--- src/rtl/cstuff_responder_if.sv ---
// cstuff_responder_if: bundles the cStuffIf request link (rdy_vld, responder
// is the destination) and the dStuffIf response link (rdy_vld, responder is
// the source). The slave modport is the responder's view; master is the peer.
interface cstuff_responder_if;
    logic       cStuffIf_vld;
    logic [4:0] cStuffIf_data;
    logic       cStuffIf_rdy;
    logic       dStuffIf_vld;
    logic [6:0] dStuffIf_data;
    logic       dStuffIf_rdy;

    modport slave (
        input  cStuffIf_vld,
        input  cStuffIf_data,
        output cStuffIf_rdy,
        output dStuffIf_vld,
        output dStuffIf_data,
        input  dStuffIf_rdy
    );

    modport master (
        output cStuffIf_vld,
        output cStuffIf_data,
        input  cStuffIf_rdy,
        input  dStuffIf_vld,
        input  dStuffIf_data,
        output dStuffIf_rdy
    );
endinterface

--- src/rtl/cstuff_responder.sv ---
// cstuff_responder: cStuff peer model. Queues 5-bit seeSt requests in a
// DEPTH-entry FIFO and returns 7-bit dSt responses {seq[1:0], req[4:0]} from a
// single output register, paced by an IDLE/SEND/GAP FSM. rwD_data publishes
// the last response that completed a handshake.
// Optional feature: define CSTUFF_RSP_STATS_EN to add the saturating 16-bit
// rsp_cnt output counting response handshakes.
module cstuff_responder #(
    parameter int DEPTH   = 4,
    parameter int RSP_GAP = 0
) (
    input  logic                     clk,
    input  logic                     rst,
    cstuff_responder_if.slave        bus,
    output logic [6:0]               rwD_data,
    output logic [$clog2(DEPTH):0]   fifo_level
`ifdef CSTUFF_RSP_STATS_EN
    ,
    output logic [15:0]              rsp_cnt
`endif
);

    localparam int PW = $clog2(DEPTH);
    localparam int LW = $clog2(DEPTH) + 1;

    typedef enum logic [1:0] {
        IDLE = 2'd0,
        SEND = 2'd1,
        GAP  = 2'd2
    } state_t;

    logic [4:0]    fifoMem [DEPTH];
    logic [PW-1:0] wrPtr_q, rdPtr_q;
    logic [LW-1:0] level_q, level_d;
    state_t        state_q, state_d;
    logic          outVld_q, outVld_d;
    logic [6:0]    outData_q, outData_d;
    logic [1:0]    seq_q, seq_d;
    logic [3:0]    gapCnt_q, gapCnt_d;
    logic [6:0]    rwD_q, rwD_d;
    logic          fifoFull, fifoEmpty, push, pop, handshake;
    logic [4:0]    headData;

    // Ready comes from the stored level only: a pop in the same cycle does not
    // open a slot for a push, which keeps ready free of any output-side path.
    assign fifoFull         = (level_q == LW'(DEPTH));
    assign fifoEmpty        = (level_q == '0);
    assign bus.cStuffIf_rdy = !rst && !fifoFull;
    assign push             = bus.cStuffIf_vld && bus.cStuffIf_rdy;
    assign handshake        = outVld_q && bus.dStuffIf_rdy;
    assign headData         = fifoMem[rdPtr_q];

    assign bus.dStuffIf_vld  = outVld_q;
    assign bus.dStuffIf_data = outData_q;
    assign rwD_data          = rwD_q;
    assign fifo_level        = level_q;

    // FIFO storage; contents need no reset because the pointers define validity.
    always_ff @(posedge clk) begin
        if (push) begin
            fifoMem[wrPtr_q] <= bus.cStuffIf_data;
        end
    end

    // Level follows push/pop; a simultaneous push and pop leaves it unchanged.
    always_comb begin
        level_d = level_q;
        case ({push, pop})
            2'b10:   level_d = level_q + LW'(1);
            2'b01:   level_d = level_q - LW'(1);
            default: level_d = level_q;
        endcase
    end

    // FIFO pointers and level; pointers wrap naturally since DEPTH is a power of 2.
    always_ff @(posedge clk or posedge rst) begin
        if (rst) begin
            wrPtr_q <= '0;
            rdPtr_q <= '0;
            level_q <= '0;
        end else begin
            if (push) wrPtr_q <= wrPtr_q + PW'(1);
            if (pop)  rdPtr_q <= rdPtr_q + PW'(1);
            level_q <= level_d;
        end
    end

    // Response pacing: load the output register from the FIFO head, hold it
    // until the handshake, then either stream, fall idle, or insert a gap.
    always_comb begin
        state_d   = state_q;
        outVld_d  = outVld_q;
        outData_d = outData_q;
        seq_d     = seq_q;
        gapCnt_d  = gapCnt_q;
        rwD_d     = rwD_q;
        pop       = 1'b0;
        case (state_q)
            IDLE: begin
                if (!fifoEmpty) begin
                    pop       = 1'b1;
                    outVld_d  = 1'b1;
                    outData_d = {seq_q, headData};
                    state_d   = SEND;
                end
            end
            SEND: begin
                if (handshake) begin
                    rwD_d = outData_q;
                    seq_d = seq_q + 2'd1;
                    if (RSP_GAP == 0) begin
                        if (!fifoEmpty) begin
                            pop       = 1'b1;
                            outData_d = {seq_q + 2'd1, headData};
                        end else begin
                            outVld_d = 1'b0;
                            state_d  = IDLE;
                        end
                    end else begin
                        outVld_d = 1'b0;
                        gapCnt_d = 4'(RSP_GAP);
                        state_d  = GAP;
                    end
                end
            end
            GAP: begin
                if (gapCnt_q == 4'd1) begin
                    gapCnt_d = 4'd0;
                    if (!fifoEmpty) begin
                        pop       = 1'b1;
                        outVld_d  = 1'b1;
                        outData_d = {seq_q, headData};
                        state_d   = SEND;
                    end else begin
                        state_d = IDLE;
                    end
                end else begin
                    gapCnt_d = gapCnt_q - 4'd1;
                end
            end
            default: state_d = IDLE;
        endcase
    end

    // FSM and output register state; reset drops any in-flight response.
    always_ff @(posedge clk or posedge rst) begin
        if (rst) begin
            state_q   <= IDLE;
            outVld_q  <= 1'b0;
            outData_q <= '0;
            seq_q     <= '0;
            gapCnt_q  <= '0;
            rwD_q     <= '0;
        end else begin
            state_q   <= state_d;
            outVld_q  <= outVld_d;
            outData_q <= outData_d;
            seq_q     <= seq_d;
            gapCnt_q  <= gapCnt_d;
            rwD_q     <= rwD_d;
        end
    end

`ifdef CSTUFF_RSP_STATS_EN
    logic [15:0] rspCnt_q;

    // Saturating count of response handshakes.
    always_ff @(posedge clk or posedge rst) begin
        if (rst) begin
            rspCnt_q <= '0;
        end else if (handshake && (rspCnt_q != 16'hFFFF)) begin
            rspCnt_q <= rspCnt_q + 16'd1;
        end
    end

    assign rsp_cnt = rspCnt_q;
`endif

endmodule

--- src/flat_wrapper.sv ---
// flat-port wrapper written by rule: the top's interface ports become plain ports
module cstuff_responder_flat 
#(
    parameter int DEPTH   = 4,
    parameter int RSP_GAP = 0
)
  (clk, rst, rwD_data, fifo_level, bus_cStuffIf_vld, bus_cStuffIf_data, bus_cStuffIf_rdy, bus_dStuffIf_vld, bus_dStuffIf_data, bus_dStuffIf_rdy);
  cstuff_responder_if bus_i ();
  input  logic clk;
  input  logic rst;
  output logic [6:0] rwD_data;
  output logic [$clog2(DEPTH):0] fifo_level;
  input wire logic [$bits(bus_i.cStuffIf_vld)-1:0] bus_cStuffIf_vld;
  input wire logic [$bits(bus_i.cStuffIf_data)-1:0] bus_cStuffIf_data;
  output wire logic [$bits(bus_i.cStuffIf_rdy)-1:0] bus_cStuffIf_rdy;
  output wire logic [$bits(bus_i.dStuffIf_vld)-1:0] bus_dStuffIf_vld;
  output wire logic [$bits(bus_i.dStuffIf_data)-1:0] bus_dStuffIf_data;
  input wire logic [$bits(bus_i.dStuffIf_rdy)-1:0] bus_dStuffIf_rdy;
  assign bus_i.cStuffIf_vld = bus_cStuffIf_vld;
  assign bus_i.cStuffIf_data = bus_cStuffIf_data;
  assign bus_cStuffIf_rdy = bus_i.cStuffIf_rdy;
  assign bus_dStuffIf_vld = bus_i.dStuffIf_vld;
  assign bus_dStuffIf_data = bus_i.dStuffIf_data;
  assign bus_i.dStuffIf_rdy = bus_dStuffIf_rdy;
  cstuff_responder #(.DEPTH(DEPTH), .RSP_GAP(RSP_GAP)) u_core (.clk(clk), .rst(rst), .bus(bus_i), .rwD_data(rwD_data), .fifo_level(fifo_level));
endmodule
--- config.mk ---
export PLATFORM = asap7
export DESIGN_NAME = cstuff_responder_flat
export DESIGN_NICKNAME = d
export VERILOG_FILES = /design/src/rtl/cstuff_responder_if.sv /design/src/rtl/cstuff_responder.sv /design/src/flat_wrapper.sv
export SDC_FILE = /design/constraint.sdc
export NUM_CORES = 1
export LEC_CHECK = 0
export ABC_AREA = 0
export BUFFER_PORTS_ARGS = -buffer_cell BUFx2_ASAP7_75t_R
export CORE_ASPECT_RATIO = 0.9
export CORE_MARGIN = 1.5
export CORE_UTILIZATION = 62
export CORNER = WC
export DETAILED_ROUTE_END_ITERATION = 10
export PLACE_DENSITY = 0.83
export SLEW_MARGIN = 5
export SYNTH_ARGS = -nofsm -noshare
export SYNTH_HDL_FRONTEND = slang
export SYNTH_SLANG_ARGS = --single-unit
export TNS_END_PERCENT = 30
--- constraint.sdc ---
# times in ps, capacitances in fF
create_clock -name clk -period 825 [get_ports clk]
set_input_delay 165 -clock clk [delete_from_list [all_inputs] [get_ports clk]]
set_output_delay 165 -clock clk [all_outputs]
set_load 3 [all_outputs]
=== Word level (Yosys, flattened, before mapping) ===
Memory sizes are Yosys's and may differ from the RTL's.
Index checks and enable logic that the tools add are counted.

* Register bits after elaboration: 30
* Bits in latches: 0
* RAM bits: 20
* ROM bits: 0
* Input bits: 9
* Word-level logic and storage cells: 64
* Memories kept: 1

{| class="wikitable"
|+ Memories
! name !! words !! bits a word !! read ports !! clocked after memory_dff !! write ports !! RTL line !! source
|-
| u_core.fifoMem || 4 || 5 || 1 || 0 || 1 || cstuff_responder.sv:31 || <nowiki>logic [4:0] fifoMem [DEPTH];</nowiki>
|}

* Add/sub/neg operators: 6
* Multiply operators: 0
* Divide/modulo/power cells: 0
* Magnitude comparators: 0
* Eq/ne operators: 11
* Shifts and indexed selects: 0
* Multiplexer cells: 24
* Bitwise logic cells: 0
* Reductions and logical operators: 13

{| class="wikitable"
|+ Operators by type and width
! kind !! count
|-
| two-way mux 7 bit || 4
|-
| one-hot mux 7 bit (3 select lines) || 1
|-
| AND reduction 4 bit || 3
|-
| two-way mux 1 bit || 10
|-
| two-way mux 2 bit || 4
|-
| adder 2 x 1 -> 2 bit, second input constant || 3
|-
| inequality test 2 x 1 -> 1 bit, second input constant || 3
|-
| one-hot mux 1 bit (3 select lines) || 2
|-
| one-hot mux 2 bit (3 select lines) || 1
|-
| one-hot mux 3 bit (2 select lines) || 1
|-
| == test 2 x 1 -> 1 bit, second input constant || 2
|-
| == test 2 bit, second input constant || 2
|-
| == test 4 x 1 -> 1 bit, second input constant || 1
|-
| two-way mux 4 bit || 1
|-
| inequality test 2 bit, second input constant || 2
|-
| subtractor 4 x 1 -> 4 bit, second input constant || 1
|-
| adder 3 x 1 -> 3 bit, second input constant || 1
|-
| == test 3 bit, second input constant || 1
|-
| logical AND 1 bit || 3
|-
| zero test 3 bit || 1
|-
| nonzero test 3 bit || 1
|-
| subtractor 3 x 1 -> 3 bit, second input constant || 1
|-
| zero test 1 bit || 2
|-
| zero test 2 bit || 1
|-
| other kinds (2) || 2
|}

=== Depth between registers and ports, before layout ===
* Word-level depth: 6
* Depth in mapped cells: 6
* Gate-level depth less buffers: 4

=== Worst setup path before layout ===
No wires, ideal clock.

* Path kind: input port to flip-flop
* Start: input rst
* End: memory u_core.fifoMem[2][0]
* Library setup time: 28.8 ps
* Arrival time: 438.6 ps
* Setup slack: 357.7 ps
* Cell stages on the path: 6
* Cell sequence: INVx2 OA211x2 BUFx3 BUFx4f NAND2x2 AO21x1

* Word-level cells in the longest chain between the ends: 5

{| class="wikitable"
|+ RTL lines
! what !! RTL line !! source
|-
| start: declaration || flat_wrapper.sv:10 || <nowiki>input logic rst;</nowiki>
|-
| zero test 1 bit || cstuff_responder.sv:47 || <nowiki>assign bus.cStuffIf_rdy = !rst && !fifoFull;</nowiki>
|-
| logical AND 1 bit || cstuff_responder.sv:47 ||
|-
| logical AND 1 bit || cstuff_responder.sv:48 || <nowiki>assign push = bus.cStuffIf_vld && bus.cStuffIf_rdy;</nowiki>
|-
| two-way mux 1 bit || cstuff_responder.sv:59 || <nowiki>if (push) begin</nowiki>
|-
| two-way mux 1 bit (not written as such) || cstuff_responder.sv:60 || <nowiki>fifoMem[wrPtr_q] <= bus.cStuffIf_data;</nowiki>
|-
| end: declaration || cstuff_responder.sv:31 ||
|}

Every way passes these cells.

=== Worst setup path in the final report ===
* Start: input rst
* End: output bus_cStuffIf_rdy

* Word-level cells in the longest chain between the ends: 2

{| class="wikitable"
|+ RTL lines
! what !! RTL line !! source
|-
| zero test 1 bit || cstuff_responder.sv:47 ||
|-
| logical AND 1 bit || cstuff_responder.sv:47 ||
|-
| end: declaration || flat_wrapper.sv:15 || <nowiki>output wire logic [$bits(bus_i.cStuffIf_rdy)-1:0] bus_cStuffIf_rdy;</nowiki>
|}

Every way passes these cells.

==> run_results.csv <==
group,metric,value,unit
route,viasPerCell,6.38,
cts,htreeDepth,2,
setup_path,crit_chain,"BUFx2 > INVx2 > OA21x2 > BUFx2",
cts,postCtsHoldBufs,0,
synth,yosysWarnings,1,
grt,track_usage,5.98,%
pwr,cellPowerDensity,7250,nW/um2
setup_path,crit_path_max_incr_delay,73,ps
setup_path,crit_slowest_cell,"INVx2",
timing,fmax,1910,MHz
route,wl_per_cell,1.55,um
setup_path,end_kind,"output pin",
setup_path,timing.rr.end,"u_core.fifoMem[0][4]",
setup_path,crit_required,660,ps
floorplan,die_y,9.69,um
route,dr.pass1.iters,3,
floorplan,coreArea,47.9,um2
layout,diodes,0,
hold_path,whs_path_depth,2,
setup_path,path_common_cell,"BUFx2",
synth,ys_seq_area_share,48.4,%
timing,rsz0062_at_grt,"false",
synth,syn-cell-area,30.9,um2
timing,tightest_slew,257,ps
setup_path,startpoint_type,"input port",
cts,cts_root_buf,"BUFx2",
run,drv_cap,0,
grt,grt_overflow,0,
floorplan,fp-row-count,24,
placement,hpwl,390,um
timing,finalCritPeriodShare,63.5,%
timing,slew_headroom,19.6,%
layout,layout_commonest_cell,"INVx1",
setup_path,worstReg2RegStart,"u_core.fifo_level[0]",
layout,areaGrowthSynthToFinish,13.0,%
setup_path,cp.arrival,359,ps
floorplan,die_w,10.4,um
cts,clkLatencyLatePin,80,ps
layout,nets,280,
synth,synth-seq-cells,44,
timing,finalSetupViolations,0,
hold_path,holdCritStartpoint,"u_core.fifoMem[2][2]",
placement,place_congestion,0.499,
pwr,peakVddDrop,1.61,mV
placement,port_buffers,27,
synth,yosysUniqueCellTypes,31,
timing,period_needed,524,ps
timing,tns,0,ps
grt,grt_pass1_wl,812,um
route,drt_wl_total,496,um
synth,synth_top_area_share,29.5,%
timing,finalHoldViolations,0,
layout,final_cell_mix,"INVx1, BUFx2, AO21x1",
setup_path,crit_fanout,26,
setup_path,crit_type,"in2out",
synth,syn_inst,226,
route,drtIter0Drc,31,
outcome,status,"finished clean",
grt,grt_max_degree,30,
floorplan,die_area,101,um2
route,post-route-drc-count,0,
synth,syn_area_per_cell,0.137,um2
setup_path,r2r_slack,395,ps
layout,drive_above_1_share,28.7,%
cts,cts_tree,"built",
layout,finalInstanceArea,34.9,um2
hold_path,whs_endpoint,"u_core.fifoMem[2][2]",
cts,clk_pin_slew,57,ps
cts,postCtsSetupRepairBufs,0,
grt,grt_pass1_vias,1792,
cts,cts_resized,0,
setup_path,r2r_cells,4,
floorplan,start_util,64.4,%
cts,clockBufferDepth,2,
cts,clkSinkCount,44,
pwr,leakagePower,321,nW
timing,finalMaxSlewViolations,0,
hold_path,hold_class,"reg2reg",
synth,yosys-top-cells-area,"DFFASRHQNx1, DFFHQNx1, AO21x1",
floorplan,ioPinCount,28,
synth,yosysTopAreaCell,"DFFASRHQNx1",
timing,skew,8.74,ps
cts,numCtsBuffers,5,
route,dr_total_vias,2043,
route,antenna_left,0,
placement,place_area,34.2,um2
## worst max path at each step
stage          startpoint              endpoint  depth (start not counted)
4_1_cts               rst      bus_cStuffIf_rdy                          4
5_1_grt               rst      bus_cStuffIf_rdy                          4
6_report              rst      bus_cStuffIf_rdy                          4
3_3_place_gp          rst     u_core.wrPtr_q[1]                          5
3_5_place_dp          rst     u_core.wrPtr_q[1]                          5
2_1_floorplan         rst  u_core.fifoMem[2][0]                          6
## metal layers
metal,wire (um),track usage (%),up-vias
M1,-,-,812
M2,196,14.3,1090
M3,230,11.0,126
M4,54,2.29,15
M5,14,1.73,0
M6,0,0,0
M7,0,0,-
## stage by stage
stage	setup slack (ps)	instances	hold WS, ps	power (mW)	util (%)
after CTS	294	320	96.2	0.254	72.7
after global routing	282	320	98.7	0.262	72.7
final	301	320	96.1	0.253	72.7
after floorplan	358	249	94.2	0.213	-
after global placement	268	312	96.1	0.230	71.4
after detailed placement	260	312	96.9	0.232	71.4
## critical path, delay by kind of cell
| family | cells | cell delay [ps] |
|---|---|---|
| buffers and inverters | 3 | 135 |
| AO/OA/AOI/OAI | 1 | 57 |
## registers in the layout (all words and copies together) (netlist names)
register and cells:
u_core.rwD_data 7, u_core.seq_q 2, u_core.bus.dStuffIf_data 7, u_core.fifo_level 3
u_core.rdPtr_q 2, u_core.bus.dStuffIf_vld 1, u_core.wrPtr_q 2, u_core.fifoMem 20
## cell usage after synthesis
master / number
AOI21x1: 5
BUFx2: 9
AND3x1: 12
INVx2: 1
OAI21x1: 1
XOR2x2: 3
BUFx6f: 1
NOR3x1: 1
BUFx3: 1
AND4x1: 6
OR2x6: 1
NOR2x1: 3
OA211x2: 13
OR4x1: 1
AO221x1: 1
NAND3x1: 1
AO21x1: 29
XNOR2x2: 3
DFFASRHQNx1: 24
NAND2x2: 1
OA21x2: 14
DFFHQNx1: 20
AND4x2: 1
OR3x1: 10
OR2x2: 2
OAI22x1: 1
AND2x2: 5
BUFx4f: 1
TIEHIx1: 1
INVx1: 37
NAND2x1: 17
## power by group
part	leakage (nW)	switching, mW	internal, mW
combinational	192	0.0543	0.0614
clock	9.08	0.0147	0.00886
sequential	120	0.0225	0.0906
## cell type report
type / instances / area [um2]
fill: 269 / 13.1
clock buffer: 7 / 0.598
multi-input combinational: 131 / 13.2
inverter: 38 / 1.68
clock inverter: 1 / 0.0437
sequential: 44 / 14.9
timing repair buffer: 27 / 1.97
tie: 24 / 1.05
tap: 48 / 1.40
## cell families after synthesis
logic type / synth area share [%]
compound gates: 21.0
xor+xnor: 3.12
buf+inv: 8.70
flops: 48.4
other cells: 0.142
simple gates: 18.7
No activity file was read; power rests on OpenSTA's default activity.
